$ cat src/rtl/matrix_mem_scheduler_if.sv
// Bus between the matrix memory clients, the memory macro and the burst scheduler.
//
// Handshake: a client raises req[i] with stable req_we/req_base/req_len and keeps it
// high until it sees done[i]. It drops req on the cycle after done. Write beats
// are consumed when wr_pop[i] is high. The client must then present its next word
// on the following cycle. Read beats are delivered when rd_valid[i] is high. There
// is no back-pressure on read data, so every read beat must be accepted.
interface matrix_mem_scheduler_if #(
    parameter int NREQ = 3,
    parameter int AW   = 7,
    parameter int DW   = 16,
    parameter int LENW = 5
);
    logic [NREQ-1:0]      req;
    logic [NREQ-1:0]      req_we;
    logic [NREQ*AW-1:0]   req_base;
    logic [NREQ*LENW-1:0] req_len;
    logic [NREQ*DW-1:0]   wr_data;
    logic [DW-1:0]        mem_q;
    logic [AW-1:0]        mem_addr;
    logic                 mem_we;
    logic [DW-1:0]        mem_wdata;
    logic [NREQ-1:0]      grant;
    logic [NREQ-1:0]      wr_pop;
    logic [DW-1:0]        rd_data;
    logic [NREQ-1:0]      rd_valid;
    logic [NREQ-1:0]      done;
    logic                 busy;

    // Coprocessor side: the memory clients together with the memory macro.
    modport master (
        output req, req_we, req_base, req_len, wr_data, mem_q,
        input  mem_addr, mem_we, mem_wdata, grant, wr_pop, rd_data, rd_valid, done, busy
    );

    // Scheduler side: the single owner of the memory port.
    modport slave (
        input  req, req_we, req_base, req_len, wr_data, mem_q,
        output mem_addr, mem_we, mem_wdata, grant, wr_pop, rd_data, rd_valid, done, busy
    );
endinterface

$ cat src/rtl/matrix_mem_scheduler.sv
// Round-robin burst scheduler that owns the single-port matrix memory.
// One client at a time is granted a burst. The scheduler then issues one address per cycle,
// drives the write enable and data mux, and tags returning read data with a per-client valid.
module matrix_mem_scheduler #(
    parameter int NREQ   = 3,
    parameter int AW     = 7,
    parameter int DW     = 16,
    parameter int LENW   = 5,
    parameter int RD_LAT = 1
) (
    input  logic                 clk,
    input  logic                 rst,
    matrix_mem_scheduler_if.slave bus,
    output logic [1:0]           dbg_state_o
);
    localparam int IW = (NREQ > 1) ? $clog2(NREQ) : 1;

    typedef enum logic [1:0] {
        S_IDLE  = 2'd0,
        S_XFER  = 2'd1,
        S_DRAIN = 2'd2,
        S_DONE  = 2'd3
    } state_e;

    state_e          state_q, state_d;
    logic [IW-1:0]   owner_q, owner_d;
    logic [IW-1:0]   last_q, last_d;
    logic [LENW-1:0] len_q, len_d;
    logic [LENW-1:0] cnt_q, cnt_d;
    logic            we_q, we_d;
    logic [AW-1:0]   mem_addr_q, mem_addr_d;
    logic            mem_we_q, mem_we_d;

    // Read-valid shift register; stage RD_LAT-1 lines up with mem_q.
    logic [NREQ-1:0] rd_pipe_q [RD_LAT];
    logic [NREQ-1:0] rd_issue;

    logic            win_found;
    logic [IW-1:0]   win_idx;
    logic [NREQ-1:0] owner_oh;
    logic            last_beat;
    logic            drain_end;

    logic [NREQ-1:0] grant_c;
    logic [NREQ-1:0] done_c;
    logic            busy_c;
    logic [DW-1:0]   wdata_c;

    // Client index probed at search offset off, starting one past the last owner.
    function automatic logic [IW-1:0] rr_slot(input logic [IW-1:0] last, input int off);
        int t;
        t = int'(last) + 1 + off;
        if (t >= NREQ) t = t - NREQ;
        if (t >= NREQ) t = t - NREQ;
        return IW'(t);
    endfunction

    assign owner_oh  = NREQ'(1) << owner_q;
    assign last_beat = (cnt_q == len_q);
    assign drain_end = (cnt_q == LENW'(RD_LAT - 1));

    // Round-robin pick: the first requester found after the last owner wins.
    always_comb begin
        win_found = 1'b0;
        win_idx   = '0;
        for (int i = 0; i < NREQ; i++) begin
            if (!win_found && bus.req[rr_slot(last_q, i)]) begin
                win_found = 1'b1;
                win_idx   = rr_slot(last_q, i);
            end
        end
    end

    // State register; reset parks the FSM in IDLE.
    always_ff @(posedge clk or posedge rst) begin
        if (rst) begin
            state_q <= S_IDLE;
        end else begin
            state_q <= state_d;
        end
    end

    // Next-state logic: reads drain the return pipeline before DONE, writes skip it.
    always_comb begin
        state_d = state_q;
        case (state_q)
            S_IDLE:  if (win_found) state_d = S_XFER;
            S_XFER:  if (last_beat) state_d = we_q ? S_DONE : S_DRAIN;
            S_DRAIN: if (drain_end) state_d = S_DONE;
            S_DONE:  state_d = S_IDLE;
            default: state_d = S_IDLE;
        endcase
    end

    // Burst datapath next-state: latch the winner's burst, then step address and beat count.
    always_comb begin
        owner_d    = owner_q;
        last_d     = last_q;
        len_d      = len_q;
        we_d       = we_q;
        cnt_d      = cnt_q;
        mem_addr_d = mem_addr_q;
        mem_we_d   = mem_we_q;
        case (state_q)
            S_IDLE: begin
                if (win_found) begin
                    owner_d    = win_idx;
                    len_d      = bus.req_len[win_idx*LENW +: LENW];
                    we_d       = bus.req_we[win_idx];
                    cnt_d      = '0;
                    mem_addr_d = bus.req_base[win_idx*AW +: AW];
                    mem_we_d   = bus.req_we[win_idx];
                end
            end
            S_XFER: begin
                if (last_beat) begin
                    // The counter is reused to time the read drain.
                    cnt_d    = '0;
                    mem_we_d = 1'b0;
                end else begin
                    // Address wraps naturally at 2^AW.
                    cnt_d      = cnt_q + LENW'(1);
                    mem_addr_d = mem_addr_q + AW'(1);
                end
            end
            S_DRAIN: begin
                cnt_d = cnt_q + LENW'(1);
            end
            S_DONE: begin
                last_d = owner_q;
            end
            default: begin
            end
        endcase
    end

    // Burst datapath registers; after reset client 0 has the highest priority.
    always_ff @(posedge clk or posedge rst) begin
        if (rst) begin
            owner_q    <= '0;
            last_q     <= IW'(NREQ - 1);
            len_q      <= '0;
            we_q       <= 1'b0;
            cnt_q      <= '0;
            mem_addr_q <= '0;
            mem_we_q   <= 1'b0;
        end else begin
            owner_q    <= owner_d;
            last_q     <= last_d;
            len_q      <= len_d;
            we_q       <= we_d;
            cnt_q      <= cnt_d;
            mem_addr_q <= mem_addr_d;
            mem_we_q   <= mem_we_d;
        end
    end

    // A read beat is issued on every XFER cycle of a read burst.
    assign rd_issue = (state_q == S_XFER && !we_q) ? owner_oh : '0;

    // Read-valid pipeline; reset discards any beats still in flight.
    always_ff @(posedge clk or posedge rst) begin
        if (rst) begin
            for (int i = 0; i < RD_LAT; i++) rd_pipe_q[i] <= '0;
        end else begin
            rd_pipe_q[0] <= rd_issue;
            for (int i = 1; i < RD_LAT; i++) rd_pipe_q[i] <= rd_pipe_q[i-1];
        end
    end

    // Output decode from state: the grant spans XFER and DRAIN, and done marks the DONE cycle.
    always_comb begin
        grant_c = '0;
        done_c  = '0;
        busy_c  = (state_q != S_IDLE);
        case (state_q)
            S_XFER, S_DRAIN: grant_c = owner_oh;
            S_DONE:          done_c  = owner_oh;
            default: begin
            end
        endcase
    end

    // Write data mux on the current grant; zero when nobody owns the port.
    always_comb begin
        wdata_c = '0;
        for (int i = 0; i < NREQ; i++) begin
            if (grant_c[i]) wdata_c = bus.wr_data[i*DW +: DW];
        end
    end

    assign bus.grant     = grant_c;
    assign bus.done      = done_c;
    assign bus.busy      = busy_c;
    assign bus.mem_addr  = mem_addr_q;
    assign bus.mem_we    = mem_we_q;
    assign bus.mem_wdata = wdata_c;
    assign bus.wr_pop    = grant_c & {NREQ{mem_we_q}};
    assign bus.rd_data   = bus.mem_q;
    assign bus.rd_valid  = rd_pipe_q[RD_LAT-1];
    assign dbg_state_o   = state_q;

endmodule

$ cat src/flat_wrapper.sv
// flat-port wrapper written by rule: the top's interface ports become plain ports
module matrix_mem_scheduler_flat 
#(
    parameter int NREQ   = 3,
    parameter int AW     = 7,
    parameter int DW     = 16,
    parameter int LENW   = 5,
    parameter int RD_LAT = 1
)
  (clk, rst, dbg_state_o, bus_req, bus_req_we, bus_req_base, bus_req_len, bus_wr_data, bus_mem_q, bus_mem_addr, bus_mem_we, bus_mem_wdata, bus_grant, bus_wr_pop, bus_rd_data, bus_rd_valid, bus_done, bus_busy);
  matrix_mem_scheduler_if #(.NREQ(NREQ), .AW(AW), .DW(DW), .LENW(LENW)) bus_i ();
  input  logic clk;
  input  logic rst;
  output logic [1:0] dbg_state_o;
  input wire logic [$bits(bus_i.req)-1:0] bus_req;
  input wire logic [$bits(bus_i.req_we)-1:0] bus_req_we;
  input wire logic [$bits(bus_i.req_base)-1:0] bus_req_base;
  input wire logic [$bits(bus_i.req_len)-1:0] bus_req_len;
  input wire logic [$bits(bus_i.wr_data)-1:0] bus_wr_data;
  input wire logic [$bits(bus_i.mem_q)-1:0] bus_mem_q;
  output wire logic [$bits(bus_i.mem_addr)-1:0] bus_mem_addr;
  output wire logic [$bits(bus_i.mem_we)-1:0] bus_mem_we;
  output wire logic [$bits(bus_i.mem_wdata)-1:0] bus_mem_wdata;
  output wire logic [$bits(bus_i.grant)-1:0] bus_grant;
  output wire logic [$bits(bus_i.wr_pop)-1:0] bus_wr_pop;
  output wire logic [$bits(bus_i.rd_data)-1:0] bus_rd_data;
  output wire logic [$bits(bus_i.rd_valid)-1:0] bus_rd_valid;
  output wire logic [$bits(bus_i.done)-1:0] bus_done;
  output wire logic [$bits(bus_i.busy)-1:0] bus_busy;
  assign bus_i.req = bus_req;
  assign bus_i.req_we = bus_req_we;
  assign bus_i.req_base = bus_req_base;
  assign bus_i.req_len = bus_req_len;
  assign bus_i.wr_data = bus_wr_data;
  assign bus_i.mem_q = bus_mem_q;
  assign bus_mem_addr = bus_i.mem_addr;
  assign bus_mem_we = bus_i.mem_we;
  assign bus_mem_wdata = bus_i.mem_wdata;
  assign bus_grant = bus_i.grant;
  assign bus_wr_pop = bus_i.wr_pop;
  assign bus_rd_data = bus_i.rd_data;
  assign bus_rd_valid = bus_i.rd_valid;
  assign bus_done = bus_i.done;
  assign bus_busy = bus_i.busy;
  matrix_mem_scheduler #(.NREQ(NREQ), .AW(AW), .DW(DW), .LENW(LENW), .RD_LAT(RD_LAT)) u_core (.clk(clk), .rst(rst), .bus(bus_i), .dbg_state_o(dbg_state_o));
endmodule
$ cat config.mk
export PLATFORM = ihp-sg13g2
export DESIGN_NAME = matrix_mem_scheduler_flat
export DESIGN_NICKNAME = d
export VERILOG_FILES = /design/src/rtl/matrix_mem_scheduler_if.sv /design/src/rtl/matrix_mem_scheduler.sv /design/src/flat_wrapper.sv
export SDC_FILE = /design/constraint.sdc
export NUM_CORES = 1
export LEC_CHECK = 0
export BUFFER_PORTS_ARGS = -buffer_cell sg13g2_buf_2
export CAP_MARGIN = 10
export CORE_UTILIZATION = 36
export DETAILED_ROUTE_END_ITERATION = 6
export PLACE_DENSITY_LB_ADDON = 0.05
export SLEW_MARGIN = 20
export SYNTH_ARGS = -nofsm -noshare
export SYNTH_HDL_FRONTEND = slang
export SYNTH_SLANG_ARGS = --single-unit
$ cat constraint.sdc
create_clock -name clk -period 2.7 [get_ports clk]
set_input_delay 0.54 -clock clk [delete_from_list [all_inputs] [get_ports clk]]
set_output_delay 0.54 -clock clk [all_outputs]
set_load 0.01 [all_outputs]
-- Yosys cells after proc, flatten, opt, wreduce, memory -nomap -nowiden
Cells that the tools add are included.
- flip-flop bits (word level): 28
- input port bits: 108
- output and inout port bits: 55
- logic and storage cells: 113
- $add $sub $neg: 14
- multiply operators: 2
- $lt $le $gt $ge: 13
- equality and inequality tests: 8
- shift operators: 3
- multiplexer cells: 46
- bitwise operators: 1
- reductions and logical operators: 17
- operators with widths (kind ; count):
    >= comparator 32 x 3 -> 1 bit (second input constant) ; 9
    two-way mux 32 bit ; 6
    subtractor 32 x 3 -> 32 bit (second input constant) ; 3
    two-way mux 16 bit ; 3
    adder 32 x 2 -> 32 bit (second input constant) ; 1
    adder 32 x 3 -> 32 bit (second input constant) ; 1
    two-way mux 2 bit ; 12
    variable part select 21 x 6 -> 7 bit ; 1
    one-hot mux 5 bit (3 select lines) ; 1
    variable part select 15 x 6 -> 5 bit ; 1
    two-way mux 7 bit ; 2
    one-hot mux 7 bit (2 select lines) ; 1
    less-than comparator 2 x 3 -> 1 bit (second input constant) ; 4
    subtractor 2 x 1 -> 2 bit (second input constant) ; 6
    multiplier 2 x 3 -> 5 bit (second input constant) ; 2
    two-way mux 1 bit ; 10
    two-way mux 5 bit ; 2
    two-way mux 3 bit ; 3
    AND reduction 3 bit ; 3
    binary-select mux 1 bit (select 2 bit) ; 4
    one-hot mux 2 bit (4 select lines) ; 1
    adder 7 x 1 -> 7 bit (second input constant) ; 1
    inequality test 2 x 1 -> 1 bit (second input constant) ; 3
    adder 5 x 1 -> 5 bit (second input constant) ; 1
    16 further kinds ; 23

-- Depth between registers and ports, before layout
Gate-level depths: netlist of run 1.
- depth after elaboration: 21
- depth in mapped cells: 8
- depth with buffers taken out: 6

-- Worst setup path after synthesis of run 1
Ideal clock, no wire load.
- kind: flip-flop to output port
- start point: reg u_core.state_q[0], in the netlist u_core.dbg_state_o[0]
- end point: out bus_wr_pop[0]
- arrival: 0.965 ns
- required time: 2.160 ns
- setup slack: 1.195 ns
- cell stages (with the launch flop): 6
- path buffers: 1
- path through: dfrbpq_1 -> nand2b_2 -> and2_1 -> nor3_2 -> buf_8 -> and2_1
- cells in the longest elaborated chain, start to end: 4
- elaborated cells between the ends (all ways): 5
- those cells by class: 2 x eq/ne; 1 x mux; 1 x bitwise; 1 x reduce/logical
- ends and longest elaborated chain (item ; RTL line ; RTL):
    start, declared ; matrix_mem_scheduler.sv:25 ; state_e state_q, state_d;
    start signal, assigned ; matrix_mem_scheduler.sv:79 ; state_q <= state_d;
    equality test 2 bit / equality test 2 x 1 -> 1 bit (equally long branches) ; matrix_mem_scheduler.sv:176 ; case (state_q)
    OR reduction 2 bit (*) ; matrix_mem_scheduler.sv:176 ;
    two-way mux 3 bit (*) ; matrix_mem_scheduler.sv:176 ;
    net bus_grant[0] ; flat_wrapper.sv:24 ; output wire logic [$bits(bus_i.grant)-1:0] bus_grant;
    AND 3 bit (*) ; matrix_mem_scheduler.sv:198 ; assign bus.wr_pop = grant_c & {NREQ{mem_we_q}};
    end, declared ; flat_wrapper.sv:25 ; output wire logic [$bits(bus_i.wr_pop)-1:0] bus_wr_pop;
Mark *: on every way through the listed nets, which the timed path passes. The rest lies on a longest branch.

-- Worst setup path in the final report of run 1
- start point: reg u_core.state_q[1], in the netlist u_core.dbg_state_o[1]
- end point: out bus_mem_wdata[7]
- cells in the longest elaborated chain, start to end: 6
- elaborated cells between the ends (all ways): 7
- those cells by class: 2 x eq/ne; 4 x mux; 1 x reduce/logical
- ends and longest elaborated chain (item ; RTL line ; RTL):
    equality test 2 bit / equality test 2 x 1 -> 1 bit (equally long branches) ; matrix_mem_scheduler.sv:176 ;
    OR reduction 2 bit (*) ; matrix_mem_scheduler.sv:176 ;
    two-way mux 3 bit (*) ; matrix_mem_scheduler.sv:176 ;
    two-way mux 16 bit (2 in series) ; matrix_mem_scheduler.sv:188 ; if (grant_c[i]) wdata_c = bus.wr_data[i*DW +: DW];
    two-way mux 16 bit (*) ; matrix_mem_scheduler.sv:188 ;
    end, declared ; flat_wrapper.sv:23 ; output wire logic [$bits(bus_i.mem_wdata)-1:0] bus_mem_wdata;
Every way passes the cells marked *; elsewhere a longest branch is shown, timed or not.

==> qor.csv, run 1 <==
metric,value,unit
status,completed,
vias per cell,5.72,
Layout area overhead,29.2,%
Tmin final,2.02,ns
worst setup path category,reg -> out,
Clock power frac,6.4,%
drt first pass iters,4,
Worst setup EP type,primary output,
max_slew headroom,86.3,%
clk buf depth,2,
Initial Util,37.9,%
Post-Syn Area,3810,um^2
syn nets,386,
htree depth,2,
clock latency on the worst-skew pair,0.20,ns
Num CTS Buffers,5,
skew final,0.00413,ns
VDD IR max,5.78,mV
final hold vios,0,
share of cells above drive strength 1,37.0,%
Mapped Cells,278,
max cap viols,0,
pins over their fanout limit,0,
Mean Syn Cell Area,13.7,um^2
routed len/inst,26.3,um
GP Congestion,0.568,
"CTS clk-pin slew, worst paths",0.05,ns
reg-to-reg endpoint,u_core.bus.mem_addr[5]$_DFFE_PP0P_,
Power Density,499,nW/um^2
CP arrival,1.48,ns
Internal Pwr Total,1.50,mW
vias in the first global route,2499,
Hold Crit Endpoint,u_core.bus.rd_valid[2]$_DFF_PP0_,
detailed placement HPWL,9090,um
CP startpoint kind,flip-flop,
Net Sw Power,955,uW
largest net degree at the start of global routing,9,
Die ar.,19000,um^2
min-delay src,u_core.we_q$_DFFE_PP0P_,
CP max FO,8,
period utilization,74.7,%
Yosys Warn Count,1,
initial antenna violation count,0,
die width,138,um
overall routing resource usage,7.59,%
Worst Path Required,2.16,ns
Well Taps,0,
RSZ-0062 raised after global routing,false,
"Distinct cells, synth",33,
Pins Over Slew Limit,0,
# port buffers,130,
Reg area,1370,um^2
root buf cell,buf_4,
core footprint,10000,um^2
CTS Hold Bufs,0,
final WL,10700,um
total negative slack,0,ns
Die Y,138,um
ys flop type,dfrbpq_1,
register area share after synthesis,36.0,%
multi-input logic area,2100,um^2
Core Rows,26,
layout filler cell count,656,
worst-margin pin slew,0.344,ns
worst reg2reg setup slack,1.25,ns
diode count,0,
Final Util,49.0,%
Remaining DRCs,0,
nets,515,
I/O pins,163,
r2r worst-path depth,7,
switching share of power,38.9,%
#FFs+latches synth,28,
Hold Crit Class,reg -> reg,
CTS tree,done,
iteration-0 DRC count of the detailed router,159,
final setup violation count,0,
post-CTS setup buffers,0,
grt total ovfl,0,
post-cts resize count,0,
antenna-violating nets left,0,
Comb pwr share,54.3,%
RR Startpoint,u_core.last_q[0]$_DFFE_PP0P_,
leakage power,340,nW
global-route wire length before repair,16500,um
CTS Sinks,28,
hold path depth,1,
maximum clock rate,496,MHz
Flop pwr share,39.3,%
total number of vias,2318,
## routing by layer
metal | up-vias | global-route usage, % | wire (um)
Metal1 | 1229 | - | -
Metal2 | 1046 | 18.0 | 5480
Metal3 | 43 | 12.9 | 4910
Metal4 | 0 | 0.0971 | 278
Metal5 | - | 0 | 0
## layout make-up
cell class,instances,share of cell area (%)
timing repair buffer,148,26.6
inverter,12,1.36
multi-input combinational,212,42.7
sequential,28,27.9
clock buffer,5,1.47
## layout by cell type, fill, tap and decap left out, drive strengths merged
cell type / netlist / routed
buf: 26 / 153
nand2: 54 / 54
dfrbpq: 28 / 28
a22oi: 26 / 26
o21ai: 24 / 24
a21oi: 18 / 18
nand2b: 16 / 16
nor2: 13 / 13
inv: 12 / 12
mux2: 11 / 11
and2: 8 / 8
nor3: 8 / 8
nand3: 6 / 6
xor2: 5 / 5
a21o: 5 / 5
nor2b: 4 / 4
or2: 3 / 3
a221oi: 3 / 3
nor4: 3 / 3
and3: 2 / 2
nand4: 2 / 2
or3: 1 / 1
## kinds of logic (layout without fill, tap and decap cells)
kind of cell / count (synthesis) / count (layout) / synth area share (%)
DFF: 28 / 28 / 36.0
buffers and inverters: 38 / 165 / 8.81
and+or+nand+nor: 120 / 120 / 27.6
muxes: 11 / 11 / 5.24
xor gates and xnor gates: 5 / 5 / 1.91
AOI/OAI and AO/OA: 76 / 76 / 20.4
## critical path, stage by stage (launching register included)
cell      delay [ns]
dfrbpq_1        0.23
nand2b_2        0.18
and2_1          0.16
nor2_2          0.12
buf_1           0.18
buf_1           0.18
a22oi_1         0.09
nand2_1         0.05
buf_2           0.09
## power by group through the flow
stage	combinational [mW]	sequential, mW	clock (mW)
after floorplan	0.887	0.960	0
after global placement	1.33	0.976	0
after detailed placement	1.34	0.976	0
after CTS	1.34	0.967	0.162
after global routing	1.48	0.993	0.179
final	1.33	0.965	0.158
## synthesized netlist by cell type (3+ instances only)
cell type / number / area (um^2)
buf_2: 4 / 36.3
nor3_1: 6 / 54.4
nand2b_2: 4 / 58.1
mux2_1: 11 / 200
nor2_1: 9 / 65.3
o21ai_1: 24 / 218
a221oi_1: 3 / 43.5
and2_1: 8 / 72.6
nand2b_1: 12 / 109
a21o_1: 4 / 50.8
a22oi_1: 26 / 282
nand3_1: 6 / 54.4
xor2_1: 5 / 72.6
nand2_1: 54 / 392
nor2b_1: 3 / 27.2
buf_8: 4 / 94.3
a21oi_1: 17 / 154
nor2_2: 4 / 43.5
buf_1: 17 / 123
inv_1: 11 / 59.9
or2_1: 3 / 27.2
dfrbpq_1: 28 / 1370
## metrics by stage
stage                     worst slack [ns]  hold slack, ns  instance area, um^2  power, mW  std cells
after global routing                 0.489           0.320                 4920       2.66        405
after CTS                            0.655           0.297                 4920       2.47        405
after global placement               0.881           0.289                 4850       2.30        400
after detailed placement             0.839           0.285                 4850       2.31        400
final                                0.683           0.298                 4920       2.46        405
after floorplan                       1.19           0.263                 3810       1.85        278
## registers in the layout, indices dropped and copies added, names as in the netlist
name and cells:
u_core.bus.mem_addr 7, u_core.bus.mem_we 1, u_core.bus.rd_valid 3, u_core.cnt_q 5
u_core.dbg_state_o 2, u_core.last_q 2, u_core.len_q 5, u_core.owner_q 2
u_core.we_q 1
## worst max-delay path by stage
| stage | from | endpoint | slack [ns] | depth (start not counted) |
|---|---|---|---|---|
| floorplan | u_core.dbg_state_o[0]$_DFFE_PP0P_ | bus_wr_pop[0] | 1.19 | 5 |
| global placement | u_core.dbg_state_o[1]$_DFFE_PP0P_ | bus_mem_wdata[14] | 0.88 | 8 |
| detailed placement | bus_req[2] | u_core.bus.mem_addr[5]$_DFFE_PP0P_ | 0.84 | 8 |
| CTS | u_core.dbg_state_o[1]$_DFFE_PP0P_ | bus_mem_wdata[7] | 0.65 | 8 |
| global route | u_core.dbg_state_o[0]$_DFFE_PP0P_ | bus_mem_wdata[9] | 0.49 | 8 |
| finish | u_core.dbg_state_o[1]$_DFFE_PP0P_ | bus_mem_wdata[7] | 0.68 | 8 |
Note: power is estimated with default switching activity, not from simulation.
==> run 2, diff against run 1 <==
ABC_AREA = 1   (was not set)
clock period = 1.94 ns   (was 2.7 ns; I/O delays follow)
==> qor.csv, run 2 <==
metric,value,unit,change
leakage power,399,nW,+17%
CP cell instances,"inv_1, nor2_1, nor2_1, nor3_2, buf_1, nand2_1, nand3_1, buf_2",,
antenna-violating nets left,0,,unchanged
Final Power,3.58,mW,+46%
Mean Syn Cell Area,11.3,um^2,-17%
# port buffers,130,,unchanged
hold path depth,2,,+1
max_slew headroom,89.7,%,+3.4 points
Die ar.,20400,um^2,+7.3%
Max stage delay on crit path,0.27,ns,+0.04 ns
clk buf depth,2,,unchanged
most frequent cell on the critical path,nor2_1,,
root buf cell,buf_4,,
Layout area overhead,28.1,%,
Num CTS Buffers,5,,unchanged
share of cells above drive strength 1,31.2,%,-5.8 points
total negative slack,0,ns,unchanged
Initial Util,36.8,%,-1.2 points
CP max FO,8,,unchanged
pins over their fanout limit,0,,unchanged
"top cells by area, synth","dfrbpq_1, nand2_1, nand3_1, a21oi_1, inv_1",,
Yosys Warn Count,1,,unchanged
Largest register FFs,7,,unchanged
final WL,11500,um,+8.0%
VDD IR max,7.38,mV,+28%
core footprint,11400,um^2,+13%
period utilization,90.3,%,
reg-to-reg endpoint,u_core.bus.mem_addr[5]$_DFFE_PP0P_,,
min-delay src,u_core.we_q$_DFFE_PP0P_,,
maximum clock rate,571,MHz,
Clock power frac,6.1,%,-0.3 points
post-CTS setup buffers,0,,unchanged
Well Taps,0,,unchanged
Pins Over Slew Limit,0,,unchanged
register area share after synthesis,32.8,%,-3.2 points
status,completed,,
Post-Syn Area,4180,um^2,+9.8%
Hold Crit Class,reg -> reg,,
worst setup path category,reg -> out,,
CP startpoint kind,flip-flop,,
family with the most delay on the worst path,simple AND/OR/NAND/NOR gates,,
largest net degree at the start of global routing,9,,unchanged
I/O pins,163,,unchanged
skew final,0.00455,ns,+0.000414 ns
most frequent cell after synthesis,nand2_1,,
grt total ovfl,0,,unchanged
CTS tree,done,,
CP arrival,1.36,ns,-0.12 ns
clock latency on the worst-skew pair,0.19,ns,about the same
ys flop type,dfrbpq_1,,
CTS Hold Bufs,0,,unchanged
Flop pwr share,37.6,%,-1.7 points
Worst Path Required,1.55,ns,-0.61 ns
diode count,0,,unchanged
global-route wire length before repair,17400,um,+5.6%
initial antenna violation count,0,,unchanged
"commonest non-fill, non-tap cell in the layout",buf_2,,
Core Rows,28,,+7.7%
syn nets,477,,+24%
CP Buf/Inv Count,3,,unchanged
#FFs+latches synth,28,,unchanged
iteration-0 DRC count of the detailed router,109,,-31%
"area leader, netlist",dfrbpq_1,,
post-cts resize count,0,,unchanged
overall routing resource usage,7.48,%,-0.11 points
r2r worst-path depth,15,,+8
Net Sw Power,1.49,mW,+56%
die width,143,um,+3.6%
routed len/inst,23.2,um,-12%
max cap viols,0,,unchanged
worst reg2reg setup slack,0.32,ns,-0.93 ns
Worst setup EP type,primary output,,
switching share of power,41.7,%,+2.8 points
nets,607,,+18%
CP max-delay cell,dfrbpq_1,,
vias in the first global route,2681,,+7.3%
final hold vios,0,,unchanged
Mapped Cells,369,,+33%
Die Y,143,um,+3.6%
drt first pass iters,4,,unchanged
CTS Sinks,28,,unchanged
htree depth,2,,unchanged
"Distinct cells, synth",26,,-21%
Remaining DRCs,0,,unchanged
GP Congestion,0.516,,-9.3%
Internal Pwr Total,2.09,mW,+39%
Worst path depth,8,,unchanged
RR Startpoint,u_core.last_q[1]$_DFFE_PP1P_,,
top-area cell type share of the netlist area,32.8,%,-3.2 points
final setup margin,0.188,ns,-0.495 ns
Place WS,0.236,ns,-0.603 ns
total number of vias,2672,,+15%
RSZ-0062 raised after global routing,false,,
Power Density,668,nW/um^2,+34%
synth cell count leaders,"nand2_1, nand3_1, inv_1",,
Comb pwr share,56.2,%,+1.9 points
detailed placement HPWL,9770,um,+7.5%
final setup violation count,0,,unchanged
"CTS clk-pin slew, worst paths",0.05,ns,about the same
worst-margin pin slew,0.258,ns,-0.0863 ns
most frequent cells in the layout,"buf_2, nand2_1, nand3_1",,
vias per cell,5.38,,-6.1%
Hold Crit Endpoint,u_core.we_q$_DFFE_PP0P_,,
Tmin final,1.75,ns,
[run 2: changes by cell type after synthesis, sizes merged, moves of 11 or more]
cell / before / now
mux2: 11 / 0
nand2: 54 / 122
nand3: 6 / 42
a22oi: 26 / 1
o21ai: 24 / 9
nor2: 13 / 29
inv: 12 / 36
[run 2: cell type report]
cell class              instances  area (um^2)
fillers                       737         6020
multi-input cells             278         2390
inverters                      36          198
flip-flops and latches         28         1370
clock buffers                   5         72.6
repair buffers                150         1330
[run 2: worst min-delay path, stage by stage, from the launching register on]
cell and delay [ns]:
dfrbpq_1 0.18, nand2_1 0.05, nand2_1 0.04
[run 2: kinds of logic after synthesis]
logic type	synth area share, %
simple gates	46.0
xor+xnor	3.12
flops	32.8
buf+inv	10.1
compound gates	8.02
[run 2: metal layers]
metal   vias to the layer above  wire length [um]  track usage, %
Metal1                     1434                 -               -
Metal5                        -                 0               0
Metal2                     1206              6390            19.0
Metal4                        0               127               0
Metal3                       32              5000            11.7
[run 2: worst max path at each step]
stage | startpoint | endpoint | slack [ns]
after floorplan | u_core.dbg_state_o[0]$_DFFE_PP0P_ | bus_mem_wdata[11] | 0.48
after global placement | bus_req[0] | u_core.bus.mem_addr[6]$_DFFE_PP0P_ | 0.26
after detailed placement | bus_req[0] | u_core.bus.mem_addr[5]$_DFFE_PP0P_ | 0.24
after CTS | u_core.dbg_state_o[1]$_DFFE_PP0P_ | bus_mem_wdata[6] | 0.17
after global routing | u_core.dbg_state_o[1]$_DFFE_PP0P_ | bus_mem_wdata[8] | 0.02
final | u_core.dbg_state_o[1]$_DFFE_PP0P_ | bus_mem_wdata[14] | 0.19
[run 2: metrics by stage]
stage | std cells | util (%) | instance area [um^2] | hold slack, ns
finish | 497 | 47.1 | 5360 | 0.303
global route | 497 | 47.1 | 5360 | 0.316
CTS | 497 | 47.1 | 5360 | 0.300
detailed placement | 492 | 46.5 | 5290 | 0.284
global placement | 492 | 46.5 | 5290 | 0.282
floorplan | 369 | - | 4180 | 0.269
[run 2: power by group through the flow]
| stage | clock, mW | sequential [mW] | combinational [mW] |
|---|---|---|---|
| floorplan | 0 | 1.33 | 1.35 |
| global placement | 0 | 1.36 | 2.01 |
| detailed placement | 0 | 1.36 | 2.03 |
| CTS | 0.226 | 1.35 | 2.03 |
| global route | 0.242 | 1.38 | 2.29 |
| finish | 0.220 | 1.35 | 2.01 |
==> run 3, diff against run 2 <==
BUFFER_PORTS_ARGS = not set   (was -buffer_cell sg13g2_buf_2)
CTS_BUF_LIST = sg13g2_buf_4 sg13g2_buf_8   (was not set)
DONT_BUFFER_PORTS = 1   (was not set)
==> qor.csv, run 3 (synthesis results as in run 2) <==
metric,value,unit,change
worst setup path category,reg -> out,,
leakage power,458,nW,+15%
Final Power,3.29,mW,-8.3%
clock latency on the worst-skew pair,0.20,ns,about the same
die width,143,um,unchanged
I/O pins,163,,unchanged
Hold Crit Class,reg -> reg,,
CP max-delay cell,dfrbpq_1,,
vias per cell,5.93,,+10%
RSZ-0062 raised after global routing,false,,
Remaining DRCs,0,,unchanged
max cap viols,0,,unchanged
worst-margin pin slew,0.249,ns,-0.00925 ns
Clock power frac,6.6,%,+0.5 points
maximum clock rate,581,MHz,+1.8%
Tmin final,1.72,ns,-0.0308 ns
final hold vios,0,,unchanged
grt total ovfl,0,,unchanged
wire length on Metal2,5530,um,-13%
Num CTS Buffers,5,,unchanged
most frequent cells in the layout,"nand2_1, nand3_1, inv_1",,
Well Taps,0,,unchanged
Comb pwr share,51.4,%,-4.8 points
routed len/inst,28.1,um,+21%
Net Sw Power,1.41,mW,-5.6%
CTS Sinks,28,,unchanged
GP Congestion,0.520,,+0.91%
Top Layer Used,Metal4,,
"CTS clk-pin slew, worst paths",0.05,ns,about the same
drt first pass iters,4,,unchanged
Max stage delay on crit path,0.26,ns,about the same
vias in the first global route,2244,,-16%
period utilization,88.7,%,-1.6 points
share of cells above drive strength 1,8.09,%,-23 points
Worst setup EP type,primary output,,
detailed placement HPWL,8850,um,-9.4%
htree depth,2,,unchanged
initial antenna violation count,0,,unchanged
# port buffers,0,,-100%
CP cell instances,"inv_1, nor2_2, nor2_1, nor3_2, buf_1, nand2_1, nand3_1",,
Pins Over Slew Limit,0,,unchanged
CP max FO,7,,-1
family with the most delay on the worst path,simple AND/OR/NAND/NOR gates,,
Largest register FFs,7,,unchanged
antenna-violating nets left,0,,unchanged
global-route wire length before repair,15300,um,-12%
overall routing resource usage,6.71,%,-0.77 points
Flop pwr share,42.0,%,+4.4 points
final setup violation count,0,,unchanged
Internal Pwr Total,1.88,mW,-10%
Worst Path Required,1.55,ns,about the same
VDD IR max,7.71,mV,+4.5%
"commonest non-fill, non-tap cell in the layout",nand2_1,,
switching share of power,42.9,%,+1.2 points
Die Y,143,um,unchanged
nets,481,,-21%
diode count,0,,unchanged
Metal3 Routed Length,4820,um,-3.5%
status,completed,,
iteration-0 DRC count of the detailed router,103,,-5.5%
core footprint,11400,um^2,unchanged
max_slew headroom,90.1,%,+0.37 points
Initial Util,36.8,%,unchanged
CTS tree,done,,
total number of vias,2201,,-18%
root buf cell,buf_4,,
Place WS,0.336,ns,+0.0999 ns
largest net degree at the start of global routing,9,,unchanged
Metal4 Routed Length,76,um,-40%
clk buf depth,2,,unchanged
final WL,10400,um,-9.4%
CP startpoint kind,flip-flop,,
CP Buf/Inv Count,2,,-1
Core Rows,28,,unchanged
Layout area overhead,0.824,%,
CTS Hold Bufs,0,,unchanged
layout filler cell count,769,,+4.3%
pins over their fanout limit,0,,unchanged
skew final,0.00368,ns,-0.000868 ns
Die ar.,20400,um^2,unchanged
final setup margin,0.219,ns,+0.0308 ns
Power Density,779,nW/um^2,+17%
total negative slack,0,ns,unchanged
CP arrival,1.33,ns,-0.03 ns
## run 3: worst paths after layout
kind	start	to	slack, ns	cells after the start
hold / removal	u_core.len_q[0]$_DFFE_PP0P_	u_core.len_q[0]$_DFFE_PP0P_	0.31	2
hold reg to reg	u_core.len_q[0]$_DFFE_PP0P_	u_core.len_q[0]$_DFFE_PP0P_	0.31	2
setup / recovery	u_core.dbg_state_o[0]$_DFFE_PP0P_	bus_mem_wdata[10]	0.22	7
setup reg to reg	u_core.last_q[1]$_DFFE_PP1P_	u_core.bus.mem_addr[4]$_DFFE_PP0P_	0.36	15
min in group asynchronous	rst	u_core.owner_q[1]$_DFFE_PP0P_	0.47	1
max in group asynchronous	rst	u_core.cnt_q[4]$_DFFE_PP0P_	1.16	2
## run 3: worst reg2reg max path: stages (launching register included)
cell and delay, ns:
dfrbpq_1 0.26, inv_1 0.07, nand2_2 0.08, nand2_1 0.08
nor2_1 0.11, nor2_2 0.05, nand2_1 0.05, nor2_1 0.04
nor2_1 0.13, nand2_2 0.19, buf_2 0.15, nand2b_1 0.05
nand3_1 0.07, nand2_1 0.04, nand2_1 0.05, nand2_1 0.03
## run 3: power groups by stage
stage               combinational (mW)  clock, mW  sequential [mW]
global route                      1.93      0.244             1.42
CTS                               1.69      0.223             1.39
finish                            1.69      0.215             1.38
detailed placement                1.68          0             1.40
floorplan                         1.35          0             1.33
global placement                  1.68          0             1.40
## run 3: layout make-up
cell class	count	area, um^2	area share [%]
inverter	36	198	4.69
sequential	28	1370	32.5
multi-input combinational	278	2390	56.7
clock buffer	5	72.6	1.72
timing repair buffer	24	185	4.39
## run 3: metal layers
| metal | vias to the layer above | track usage [%] |
|---|---|---|
| Metal1 | 1186 | - |
| Metal2 | 999 | 16.4 |
| Metal3 | 16 | 11.0 |
| Metal4 | 0 | 0 |
| Metal5 | - | 0 |
## run 3: stage by stage
stage	instances	hold slack, ns	area (um^2)	util [%]
after floorplan	369	0.269	4180	-
final	371	0.310	4220	37.1
after detailed placement	363	0.296	4120	36.2
after CTS	368	0.313	4190	36.8
after global placement	363	0.297	4120	36.2
after global routing	371	0.335	4220	37.1
## run 3: repair_timing
| action | in CTS | in global routing |
|---|---|---|
| gates resized for setup | 0 | 2 |
| setup endpoints to repair | 0 | 9 |
| setup buffers | 0 | 3 |
| endpoints found under the hold margin | 0 | 0 |
